[src/rtl/cam_frame_capture.sv]
// OV7670-style parallel camera receiver. It samples the camera bus in the clk domain,
// pairs up RGB565 bytes and writes RGB444 pixels to a linear frame-buffer address.
module cam_frame_capture #(
    parameter int IMG_W = 160,
    parameter int IMG_H = 120,
    parameter int AW    = 15,
    parameter int DW    = 12
) (
    input  logic          clk,
    input  logic          rst,
    input  logic          CAM_PCLK,
    input  logic          CAM_VSYNC,
    input  logic          CAM_HREF,
    input  logic [7:0]    CAM_px_data,
    output logic [AW-1:0] mem_px_addr,
    output logic [DW-1:0] mem_px_data,
    output logic          px_wr,
    output logic          frame_done,
    output logic          frame_err
);

    localparam logic [AW-1:0] LAST_ADDR = AW'(IMG_W * IMG_H - 1);

    typedef enum logic [2:0] {WAIT_VS, VS_HI, BYTE1, BYTE2, DONE} state_t;

    state_t        state_q, state_d;
    logic          pclk_r1_q, pclk_r2_q, vsync_r1_q, href_r1_q;
    logic [7:0]    data_r1_q;
    logic [6:0]    b1_q, b1_d;          // byte1 minus bit 3, which RGB444 drops
    logic [AW-1:0] addr_q, addr_d;
    logic [DW-1:0] pix_q, pix_d;
    logic          wr_q, wr_d, done_q, done_d, err_q, err_d;
    logic          pclk_rise;

    assign pclk_rise = pclk_r1_q & ~pclk_r2_q;

    always_ff @(posedge clk) begin
        if (rst) begin
            pclk_r1_q  <= 1'b0;
            pclk_r2_q  <= 1'b0;
            vsync_r1_q <= 1'b0;
            href_r1_q  <= 1'b0;
            data_r1_q  <= '0;
            state_q    <= WAIT_VS;
            b1_q       <= '0;
            addr_q     <= '0;
            pix_q      <= '0;
            wr_q       <= 1'b0;
            done_q     <= 1'b0;
            err_q      <= 1'b0;
        end else begin
            pclk_r1_q  <= CAM_PCLK;
            pclk_r2_q  <= pclk_r1_q;
            vsync_r1_q <= CAM_VSYNC;
            href_r1_q  <= CAM_HREF;
            data_r1_q  <= CAM_px_data;
            state_q    <= state_d;
            b1_q       <= b1_d;
            addr_q     <= addr_d;
            pix_q      <= pix_d;
            wr_q       <= wr_d;
            done_q     <= done_d;
            err_q      <= err_d;
        end
    end

    always_comb begin
        state_d = state_q;
        b1_d    = b1_q;
        addr_d  = addr_q;
        pix_d   = pix_q;
        wr_d    = 1'b0;
        done_d  = 1'b0;
        err_d   = 1'b0;

        // Address advances once the write has been presented; the last address sticks.
        if (wr_q && addr_q != LAST_ADDR)
            addr_d = addr_q + 1'b1;

        if (pclk_rise) begin
            unique case (state_q)
                WAIT_VS: if (vsync_r1_q) state_d = VS_HI;
                VS_HI: if (!vsync_r1_q) begin
                    state_d = BYTE1;
                    addr_d  = '0;
                end
                BYTE1: begin
                    if (vsync_r1_q) begin
                        err_d   = 1'b1;
                        state_d = VS_HI;
                    end else if (href_r1_q) begin
                        b1_d    = {data_r1_q[7:4], data_r1_q[2:0]};
                        state_d = BYTE2;
                    end
                end
                BYTE2: begin
                    if (vsync_r1_q) begin
                        err_d   = 1'b1;
                        state_d = VS_HI;
                    end else if (href_r1_q) begin
                        wr_d    = 1'b1;
                        pix_d   = {b1_q[6:3], b1_q[2:0], data_r1_q[7], data_r1_q[4:1]};
                        done_d  = (addr_q == LAST_ADDR);
                        state_d = (addr_q == LAST_ADDR) ? DONE : BYTE1;
                    end else begin
                        // Line ended between the two bytes of a pixel.
                        err_d   = 1'b1;
                        state_d = BYTE1;
                    end
                end
                DONE: if (vsync_r1_q) state_d = VS_HI;
                default: state_d = WAIT_VS;
            endcase
        end
    end

    assign mem_px_addr = addr_q;
    assign mem_px_data = pix_q;
    assign px_wr       = wr_q;
    assign frame_done  = done_q;
    assign frame_err   = err_q;

endmodule

[config.mk]
export PLATFORM = ihp-sg13g2
export DESIGN_NAME = cam_frame_capture
export DESIGN_NICKNAME = d
export VERILOG_FILES = /design/src/rtl/cam_frame_capture.sv
export SDC_FILE = /design/constraint.sdc
export NUM_CORES = 1
export LEC_CHECK = 0
export BUFFER_PORTS_ARGS = -buffer_cell sg13g2_buf_2
export CAP_MARGIN = 5
export CORE_AREA = 18 18 105 108
export CTS_CLUSTER_DIAMETER = 200
export DETAILED_ROUTE_END_ITERATION = 10
export DIE_AREA = 0 0 123 126
export GPL_TIMING_DRIVEN = 0
export PLACE_DENSITY = 0.84
export SETUP_SLACK_MARGIN = 0.15
export SYNTH_ARGS = -nofsm -noshare
export SYNTH_HDL_FRONTEND = slang
export SYNTH_SLANG_ARGS = --single-unit
[constraint.sdc]
create_clock -name clk -period 1.4 [get_ports clk]
set_input_delay 0.35 -clock clk [delete_from_list [all_inputs] [get_ports clk]]
set_output_delay 0.35 -clock clk [all_outputs]
set_load 0.02 [all_outputs]
==> summary.txt, run 1 <==
Global routing
  • GRT Metal2 Usage: about a fifth
  • GRT Metal4 Usage: 0%
  • Initial antenna violation count: 0
  • Metal3 Track Usage GR: 9.47%
  • Largest net degree at the start of global routing: 9
  • Vias in the first global route: between 1500 and 2000
  • Grt ovf: 0
  • Busiest layer in global routing: Metal2
  • Global-route wire length before repair: around 12000 um
  • Tot GR Track Use: 6.78%

Floorplan
  • Die Ht: between 100 and 150 um
  • Core area: ~0.0075 mm2
  • Starting Density: between 50% and 60%
  • Tap cells: 0
  • Row count: 23
  • Die Wd: approximately 120 um
  • DIE AREA: about 0.015 mm2
  • I/O pin cnt: between 40 and 50

Timing
  • Worst slew margin: 89.9%
  • Final setup vio count: 0
  • RSZ-0062 raised after global routing: true
  • Slew @ Worst Pin: 0.253 ns
  • Clock skew: 0.00563 ns
  • Period utilisation layout: 84.3%
  • Max Fclk: approximately 850 MHz
  • Final Hold Fails: 0
  • Setup TNS Final: 0 ns
  • Max-fanout violation count: 0
  • Min Tclk post-route: 1.18 ns
  • Fin. max-slew vios: 0

Synthesis
  • Synth Instances: around 240
  • Syn_area_per_cell: between 15 and 20 um2
  • Synth cell types: 33
  • Syn Std Cell Area: around 0.0043 mm2
  • Most frequent cells after synthesis: 52 x dfrbpq_1, 37 x nand2_1, 34 x a21oi_1
  • Top cells by area, synth: dfrbpq_1 59%, a21oi_1 7.1%, nand2_1 6.2%
  • Most used DFF post-synth: dfrbpq_1
  • Synth area leader: dfrbpq_1
  • Yosys warns: 1
  • #FFs+latches synth: between 50 and 60
  • Yosys top cell area share: between 50% and 60%
  • Post-synthesis sequential area ratio: about three fifths
  • Count leader, synth: dfrbpq_1

Clock tree
  • TritonCTS buffer count: 9
  • Clock sinks: 52
  • TritonCTS clock tree: done
  • Maximum clock insertion buffer count: 2
  • CTS root buf: buf_4
  • Clock transition at path regs: ~0.05 ns
  • Skew-Pair Late Insertion Delay: around 0.23 ns
  • H-tree depth: 3

Route
  • Initial DRC Count: about 120
  • First-pass DRT Iterations: 4
  • DR DRC count: 0
  • Vias per std cell: roughly 5.4
  • Drt total wl: around 7400 um
  • Antenna Violating Nets Remaining: 0
  • DR WL/cell: 20.6 um
  • Via count: 1928

Pwr
  • Worst ir drop on vdd: ~0.0046 V
  • Share of power burned in registers: approximately 76%
  • Net switching power: around 370 uW
  • Combinational power share: around 2.8%
  • Switching share of power: between 10% and 20%
  • Leak pwr: around 0.16 uW
  • Internal power: around 2300 uW
  • Clock Power Share: 20.9%
  • Pwr Density: between 400 and 500 mW/mm2

Setup path
  • CP startpoint kind: register
  • Max FO, Critical Path: 8
  • Setup CP Type: reg -> reg
  • Data required, critical path: 1.51 ns
  • Crit path capture type: register
  • Crit path DAT: about 1.3 ns

Layout
  • FF+latch area: roughly 0.0026 mm2
  • Non-Filler Instances: 360
  • Area grow syn2layout: 23.3%
  • Footprint of the multi-input gates: 0.00160 mm2
  • Final #Nets: ~370
  • Design area: around 0.0053 mm2
  • N_diodes: 0
  • Filler cell count: 340
  • Fraction of layout cells with a size suffix above 1: 20.6%

Place
  • Port bufs: around 40
  • Placed Cells: about 350
  • Placed inst area: slightly above 0.005 mm2
  • Routability congestion estimate from global placement: 0.497
  • HPWL Detailed: ~5700 um

Run status
  • Outcome: finished clean

Min path
  • Hold WC Path Type: in -> reg

Run
  • Max Cap Violations: 0
-- routing by layer --
metal,wire length (um),vias up
Metal1,-,1057
Metal2,4200,823
Metal3,2940,48
Metal4,287,0
Metal5,0,-
-- flip-flops by register name, indices dropped and copies added (netlist names) --
register and cells:
mem_px_addr 15, mem_px_data 12, data_r1_q 8, b1_q 7, state_q 3, frame_done 1, frame_err 1, href_r1_q 1
pclk_r1_q 1, pclk_r2_q 1, px_wr 1, vsync_r1_q 1
-- worst max-delay path, stage by stage (launching register included) --
cell	delay [ns]
dfrbpq_1	0.28
nand2_2	0.12
nor4_2	0.22
buf_8	0.13
buf_1	0.14
nand2b_1	0.11
a21oi_1	0.06
-- power by group through the flow --
stage	clock network [uW]	registers, uW	logic [uW]
after floorplan	0	2060	49.0
after global placement	0	2060	65.9
after detailed placement	0	2060	71.9
after CTS	576	2030	72.0
after global routing	628	2030	84.2
final	558	2030	74.4
-- cells by family after synthesis --
| group | count (synthesis) | synth area share, % |
|---|---|---|
| compound gates | 48 | 10.6 |
| xor+xnor | 3 | 1.00 |
| buf+inv | 22 | 4.60 |
| flops | 52 | 58.7 |
| mux | 1 | 0.418 |
| other cells | 1 | 0.167 |
| simple gates | 116 | 24.5 |
-- per-stage QoR --
stage / hold slack, ns / worst slack (ns) / total power [uW] / utilization (%)
after global placement: 0.268 / 0.266 / 2120 / 67.6
final: 0.238 / 0.220 / 2660 / 71.2
after CTS: 0.232 / 0.155 / 2680 / 71.0
after detailed placement: 0.273 / -0.0211 / 2130 / 68.6
after global routing: 0.218 / 0.143 / 2740 / 71.2
after floorplan: 0.263 / 0.360 / 2100 / -
-- area by class of cell --
cell class | instances | share of cell area, %
repair buffers | 53 | 8.68
tie cells | 52 | 7.06
plain buffers | 13 | 2.85
flip-flops and latches | 52 | 47.7
clock buffers | 9 | 2.44
inverters | 9 | 0.916
clock inverters | 4 | 0.407
multi-input cells | 168 | 30.0
-- cells in the final DEF, fill, tap and decap left out, types with 3 or more instances in the layout --
cell type / netlist / layout
a21oi_1: 34 / 34
and2_1: 3 / 3
buf_1: 4 / 12
buf_2: 5 / 50
buf_4: 2 / 11
dfrbpq_1: 52 / 50
inv_1: 9 / 13
nand2_1: 37 / 36
nand2b_1: 12 / 12
nand3_1: 7 / 7
nand4_1: 7 / 7
nor2_1: 10 / 9
nor2b_1: 14 / 14
nor3_1: 7 / 7
nor4_1: 4 / 3
nor4_2: 2 / 3
o21ai_1: 9 / 9
or3_1: 5 / 5
tiehi: 1 / 52
-- path summary, 6_finish.rpt --
kind	from	to	slack, ns	depth (start not counted)
worst max register to register	state_q[1]$_SDFFE_PP0P_	b1_q[2]$_SDFFE_PP0P_	0.22	6
worst min register to register	data_r1_q[5]$_SDFF_PP0_	b1_q[4]$_SDFFE_PP0P_	0.28	2
worst min-delay path	rst	mem_px_data[0]$_SDFFE_PP0P_	0.24	2
worst max-delay path	state_q[1]$_SDFFE_PP0P_	b1_q[2]$_SDFFE_PP0P_	0.22	6
-- repair_timing --
| action | in CTS | in global routing |
|---|---|---|
| hold buffers | 0 | 0 |
| endpoints found under the setup margin | 14 | 25 |
| resized for setup | 2 | 8 |
| pin swaps | 2 | 1 |
| setup buffers | 2 | 0 |
(Power assumes the default switching activity.)
==> run 2, diff against run 1 <==
- CORE_AREA: 18 18 105 108 -> 18 18 107 110
- DIE_AREA: 0 0 123 126 -> 0 0 125 128
- PLACE_DENSITY: 0.84 -> 0.81
- clock period: 1.4 -> 1.24 ns (I/O delays scaled with it)
==> summary.txt, run 2 (same netlist as run 1, synthesis figures left out) <==
Setup path
  • R2R Path Start: state_q[2]$_SDFFE_PP0P_ (was state_q[1]$_SDFFE_PP0P_)
  • Data required, critical path: 1.35 ns (was 1.51 ns)
  • Crit path DAT: 1.15 ns (was 1.29 ns)
  • Worst R2R Path Depth: 6 (unchanged)
  • CP startpoint kind: register (unchanged)
  • R2R Path End: mem_px_data[3]$_SDFFE_PP0P_ (was b1_q[2]$_SDFFE_PP0P_)
  • Slowest CP cell: dfrbpq_2 (was dfrbpq_1)
  • Setup CP Type: reg -> reg (unchanged)
  • Worst Setup SP: state_q[2]$_SDFFE_PP0P_ (was state_q[1]$_SDFFE_PP0P_)
  • Crit path capture type: register (unchanged)
  • R2R Setup Slk: 0.19 ns (was 0.22 ns)
  • Max FO, Critical Path: 6 (was 8)
  • Top Family by Delay on Critical Path: simple AND/OR/NAND/NOR gates (unchanged)
  • CP max stage delay: 0.21 ns (was 0.28 ns)
  • Crit-path cells: or2_1 -> nor4_2 -> buf_8 -> buf_2 -> nand2_1 -> a21oi_1 (was nand2_2 -> nor4_2 -> buf_8 -> buf_1 -> nand2b_1 -> a21oi_1)
  • Buf+Inv Stages, Crit Path: 2 (unchanged)

Route
  • DR WL/cell: 20.4 um (was 20.6 um)
  • Initial DRC Count: 154 (was 117)
  • Drt total wl: 7910 um (was 7430 um)
  • Antenna Violating Nets Remaining: 0 (unchanged)
  • First-pass DRT Iterations: 4 (unchanged)
  • WL Metal3: 2940 um (about the same)
  • DR DRC count: 0 (unchanged)
  • Via count: 2034 (was 1928)
  • Metal2 Wirelength: 4750 um (was 4200 um)
  • Vias per std cell: 5.24 (was 5.36)
  • Metal4 wire length: 198 um (was 287 um)

Clock tree
  • Clock transition at path regs: 0.05 ns (about the same)
  • TritonCTS clock tree: done (unchanged)
  • H-tree depth: 3 (unchanged)
  • Maximum clock insertion buffer count: 2 (unchanged)
  • Skew-Pair Late Insertion Delay: 0.23 ns (about the same)
  • TritonCTS buffer count: 9 (unchanged)
  • Clock sinks: 52 (unchanged)
  • Hold_buf cts: 0 (unchanged)
  • CTS root buf: buf_4 (unchanged)

Place
  • Placed inst area: 0.00515 mm2 (unchanged)
  • Port bufs: 41 (unchanged)
  • Pre-CTS WS: -0.138 ns (was -0.0211 ns)
  • Placed Cells: 345 (unchanged)
  • Routability congestion estimate from global placement: 0.466 (was 0.497)
  • HPWL Detailed: 5680 um (about the same)

Min path
  • Hold endpoint: b1_q[5]$_SDFFE_PP0P_ (was mem_px_data[0]$_SDFFE_PP0P_)
  • HP Start: rst (unchanged)
  • Hold WC Path Type: in -> reg (unchanged)
  • Hold Crit Depth: 2 (unchanged)

Floorplan
  • Starting Density: 54.1% (was 57.7%)
  • I/O pin cnt: 43 (unchanged)
  • Die Wd: 125 um (was 123 um)
  • Core area: 0.00801 mm2 (was 0.00751 mm2)
  • Die Ht: 128 um (was 126 um)
  • Row count: 24 (was 23)
  • DIE AREA: 0.0160 mm2 (was 0.0155 mm2)
  • Tap cells: 0 (unchanged)

Global routing
  • Largest net degree at the start of global routing: 9 (unchanged)
  • Initial antenna violation count: 0 (unchanged)
  • Global-route wire length before repair: 12200 um (was 11800 um)
  • Grt ovf: 0 (unchanged)
  • Vias in the first global route: 1930 (was 1927)
  • Tot GR Track Use: 6.85% (was 6.78%)

Timing
  • Final setup vio count: 0 (unchanged)
  • Min Tclk post-route: 1.05 ns (was 1.18 ns)
  • Fin. max-slew vios: 0 (unchanged)
  • Clock skew: 0.00650 ns (was 0.00563 ns)
  • Final setup margin: 0.192 ns (was 0.220 ns)
  • Max-fanout violation count: 0 (unchanged)
  • Slew @ Worst Pin: 0.203 ns (was 0.253 ns)
  • Worst hold margin: 0.196 ns (was 0.238 ns)
  • Period utilisation layout: 84.5% (was 84.3%)
  • Worst slew margin: 91.9% (was 89.9%)
  • RSZ-0062 raised after global routing: true (unchanged)
  • Max Fclk: 954 MHz (was 848 MHz)
  • Final Hold Fails: 0 (unchanged)

Layout
  • Commonest non-fill, non-tap cells in the layout: 52 x buf_2, 52 x tiehi, 42 x dfrbpq_1, 34 x nand2_1, 33 x a21oi_1 (was 52 x tiehi, 50 x buf_2, 50 x dfrbpq_1, 36 x nand2_1, 34 x a21oi_1)
  • Fraction of layout cells with a size suffix above 1: 24.0% (was 20.6%)
  • Final Util: 70.6% (was 71.2%)
  • Non-Filler Instances: 388 (was 360)
  • Area grow syn2layout: 30.4% (was 23.3%)
  • Design area: 0.00565 mm2 (was 0.00535 mm2)
  • Max reg flops: 15 (unchanged)
  • Filler cell count: 373 (was 340)
  • N_diodes: 0 (unchanged)
  • Final #Nets: 399 (was 371)

Pwr
  • Pwr Density: 533 mW/mm2 (was 498 mW/mm2)
  • Worst ir drop on vdd: 0.00446 V (was 0.00459 V)
  • Leak pwr: 0.179 uW (was 0.161 uW)

Run status
  • Outcome: finished clean (unchanged)

Run
  • Max Cap Violations: 0 (unchanged)
## run 2: cell type report
cell class / instances / area (um2) / share of cell area, %
tie: 52 / 377 / 6.68
multi-input combinational: 168 / 1620 / 28.7
sequential: 52 / 2570 / 45.4
clock inverter: 4 / 21.8 / 0.385
buffer: 13 / 158 / 2.79
timing repair buffer: 81 / 728 / 12.9
clock buffer: 9 / 131 / 2.31
inverter: 9 / 49.0 / 0.866
## run 2: stage by stage
step | total power [uW] | TNS, ns
after floorplan | 2380 | 0
after global placement | 2400 | 0
after detailed placement | 2400 | -1.13
after CTS | 3020 | 0
after global routing | 3100 | 0
final | 3010 | 0
## run 2: what timing repair did
item,4_1_cts,5_1_grt
pin swaps,4,10
setup buffers,4,26
setup endpoints to repair,29,32
gates resized for setup,12,22
## run 2: worst reg2reg max path, stage by stage, from the launching register on
cell and delay, ns:
dfrbpq_2 0.21, or2_1 0.17, nor4_2 0.21, buf_8 0.13
buf_2 0.08, nand2_1 0.06, a21oi_1 0.06
## run 2: power breakdown
group / internal, uW / switching (uW)
Combinational: 38.5 / 57.6
Clock: 277 / 345
Sequential: 2280 / 10.6
Total: 2600 / 413
## run 2: worst max-delay path by stage
stage                                  endpoint  slack [ns]  cells past startpoint
CTS                        b1_q[4]$_SDFFE_PP0P_        0.15                      6
detailed placement    mem_px_addr[7]$_SDFF_PP0_       -0.14                      8
finish              mem_px_data[3]$_SDFFE_PP0P_        0.19                      6
floorplan            mem_px_addr[12]$_SDFF_PP0_        0.20                      6
global placement      mem_px_addr[2]$_SDFF_PP0_        0.14                      6
global route               b1_q[6]$_SDFFE_PP0P_        0.10                      6
## run 2: per-layer routing
metal | vias to the layer above | part of all wire, % | global-route usage (%)
Metal5 | - | 0.24 | 0
Metal2 | 873 | 60 | 20.2
Metal1 | 1109 | - | -
Metal3 | 48 | 37 | 8.84
Metal4 | 4 | 2.5 | 0
==> run 3, diff against run 2 <==
- clock period: 1.24 -> 0.99 ns (I/O delays scaled with it)
==> summary.txt, run 3 (same netlist as run 1, synthesis figures left out) <==
Clock tree
  • Clock transition at path regs: 0.06 ns (was 0.05 ns)
  • TritonCTS buffer count: 9 (unchanged)
  • Skew-Pair Late Insertion Delay: 0.25 ns (was 0.23 ns)
  • Maximum clock insertion buffer count: 2 (unchanged)
  • Clock sinks: 52 (unchanged)
  • H-tree depth: 3 (unchanged)
  • TritonCTS clock tree: done (unchanged)
  • CTS root buf: buf_4 (unchanged)

Timing
  • Max Fclk: 846 MHz (was 954 MHz)
  • RSZ-0062 raised after global routing: true (unchanged)
  • Period utilisation layout: 119% (was 84.5%)
  • Slew @ Worst Pin: 0.268 ns (was 0.203 ns)
  • Setup TNS Final: -4.18 ns (was 0 ns)
  • Final setup vio count: 37 (was 0)
  • Final Hold Fails: 0 (unchanged)
  • Min Tclk post-route: 1.18 ns (was 1.05 ns)
  • Fin. max-slew vios: 0 (unchanged)
  • Max-fanout violation count: 0 (unchanged)
  • Worst slew margin: 89.3% (was 91.9%)
  • Final setup margin: -0.192 ns (was 0.192 ns)
  • Clock skew: 0.0107 ns (was 0.00650 ns)

Layout
  • Commonest non-fill, non-tap cells in the layout: 62 x buf_1, 52 x tiehi, 37 x buf_2, 36 x buf_8, 27 x dfrbpq_1 (was 52 x buf_2, 52 x tiehi, 42 x dfrbpq_1, 34 x nand2_1, 33 x a21oi_1)
  • Fraction of layout cells with a size suffix above 1: 43.5% (was 24.0%)
  • Final Util: 92.5% (was 70.6%)
  • Area grow syn2layout: 71.0% (was 30.4%)
  • Most common cell after layout, fill and taps aside: buf_1
  • Final #Nets: 454 (was 399)
  • FF+latch area: 0.00259 mm2 (was 0.00257 mm2)
  • N_diodes: 0 (unchanged)
  • Max reg flops: 15 (unchanged)
  • Footprint of the multi-input gates: 0.00190 mm2 (was 0.00162 mm2)
  • Non-Filler Instances: 446 (was 388)
  • Filler cell count: 156 (was 373)

Route
  • DR DRC count: 0 (unchanged)
  • First-pass DRT Iterations: 4 (unchanged)
  • Via count: 2845 (was 2034)
  • Antenna Violating Nets Remaining: 0 (unchanged)
  • Vias per std cell: 6.38 (was 5.24)
  • DR WL/cell: 33.8 um (was 20.4 um)
  • Drt total wl: 15100 um (was 7910 um)
  • Initial DRC Count: 369 (was 154)

Run status
  • Outcome: finished with violations (was finished clean)
  • Failing checks: negative setup slack

Setup path
  • CP max stage delay: 0.22 ns (was 0.21 ns)
  • Crit path capture type: register (unchanged)
  • Data required, critical path: 1.12 ns (was 1.35 ns)
  • Crit-path cells: nand2b_1 -> nor4_2 -> buf_2 -> buf_8 -> nand4_1 -> and2_1 (was or2_1 -> nor4_2 -> buf_8 -> buf_2 -> nand2_1 -> a21oi_1)
  • Setup CP Type: reg -> reg (unchanged)
  • Slowest CP cell: nor4_2 (was dfrbpq_2)
  • Max FO, Critical Path: 8 (was 6)
  • Crit path DAT: 1.31 ns (was 1.15 ns)
  • CP startpoint kind: register (unchanged)

Floorplan
  • Die Ht: 128 um (unchanged)
  • Die Wd: 125 um (unchanged)
  • Starting Density: 54.1% (unchanged)
  • Row count: 24 (unchanged)
  • Tap cells: 0 (unchanged)
  • I/O pin cnt: 43 (unchanged)
  • Core area: 0.00801 mm2 (unchanged)
  • DIE AREA: 0.0160 mm2 (unchanged)

Pwr
  • Clock Power Share: 23.0% (was 20.7%)
  • Pwr Density: 541 mW/mm2 (was 533 mW/mm2)
  • Switching share of power: 16.8% (was 13.7%)
  • Internal power: 3340 uW (was 2600 uW)
  • Share of power burned in registers: 71.7% (was 76.2%)
  • Worst ir drop on vdd: 0.00869 V (was 0.00446 V)
  • Combinational power share: 5.3% (was 3.2%)
  • Post-layout power: 4010 uW (was 3010 uW)
  • Leak pwr: 0.137 uW (was 0.179 uW)
  • Net switching power: 674 uW (was 413 uW)

Global routing
  • Grt ovf: 0 (unchanged)
  • Vias in the first global route: 2384 (was 1930)
  • Busiest layer in global routing: Metal2 (unchanged)
  • Largest net degree at the start of global routing: 9 (unchanged)
  • Tot GR Track Use: 10.1% (was 6.85%)
  • Metal3 Track Usage GR: 11.8% (was 8.84%)
  • Global-route wire length before repair: 17200 um (was 12200 um)
  • GRT Metal2 Usage: 30.6% (was 20.2%)
  • Initial antenna violation count: 0 (unchanged)
  • GRT Metal4 Usage: 0.791% (was 0%)

Place
  • Placed Cells: 345 (unchanged)
  • HPWL Detailed: 5690 um (was 5680 um)
  • Routability congestion estimate from global placement: 0.475 (was 0.466)
  • Port bufs: 41 (unchanged)

Run
  • Max Cap Violations: 0 (unchanged)

Min path
  • Hold WC Path Type: in -> reg (unchanged)
[run 3: cell type report]
| type | count | share of cell area [%] |
|---|---|---|
| sequential | 52 | 35.0 |
| clock buffer | 12 | 2.06 |
| tie | 52 | 5.09 |
| timing repair buffer | 136 | 28.6 |
| buffer | 13 | 2.77 |
| clock inverter | 4 | 0.294 |
| multi-input combinational | 168 | 25.6 |
| inverter | 9 | 0.685 |
[run 3: metrics by stage]
step	worst slack, ns	cell area [um2]	hold slack (ns)
final	-0.192	7410	0.134
after global routing	-0.206	7410	0.116
after CTS	-0.00576	6870	0.125
after detailed placement	-0.288	5290	0.278
after global placement	-0.0540	5220	0.272
after floorplan	0.0322	4850	0.268
[run 3: final timing paths]
path	start	endpoint	slack [ns]	cells past startpoint
min reg2reg	data_r1_q[6]$_SDFF_PP0_	b1_q[5]$_SDFFE_PP0P_	0.30	2
min	rst	b1_q[5]$_SDFFE_PP0P_	0.13	2
max	mem_px_addr[13]$_SDFF_PP0_	state_q[1]$_SDFFE_PP0P_	-0.19	6
max reg2reg	mem_px_addr[13]$_SDFF_PP0_	state_q[1]$_SDFFE_PP0P_	-0.19	6
[run 3: power by group through the flow]
stage / sequential [uW] / combinational, uW / clock [uW]
after floorplan: 2910 / 73.5 / 0
after global placement: 2910 / 97.6 / 0
after detailed placement: 2920 / 106 / 0
after CTS: 2870 / 151 / 867
after global routing: 2870 / 227 / 995
final: 2880 / 215 / 922
[run 3: metal layers]
layer,routed length (um),vias up
Metal2,7810,1366
Metal5,10,-
Metal1,-,1221
Metal3,5320,256
Metal4,1950,2
[run 3: worst max-delay path, delay by kind of cell (launching register included)]
family	cells	cell delay, ns
buffers and inverters	2	0.25
AND/OR/NAND/NOR	4	0.60
flip-flops	1	0.21
[run 3: what timing repair did]
action                     in CTS  in global routing
resized for setup             105                 47
hold buffers                    0                  0
setup buffers                  62                 23
pin swaps                      32                 22
setup endpoints to repair      41                 64
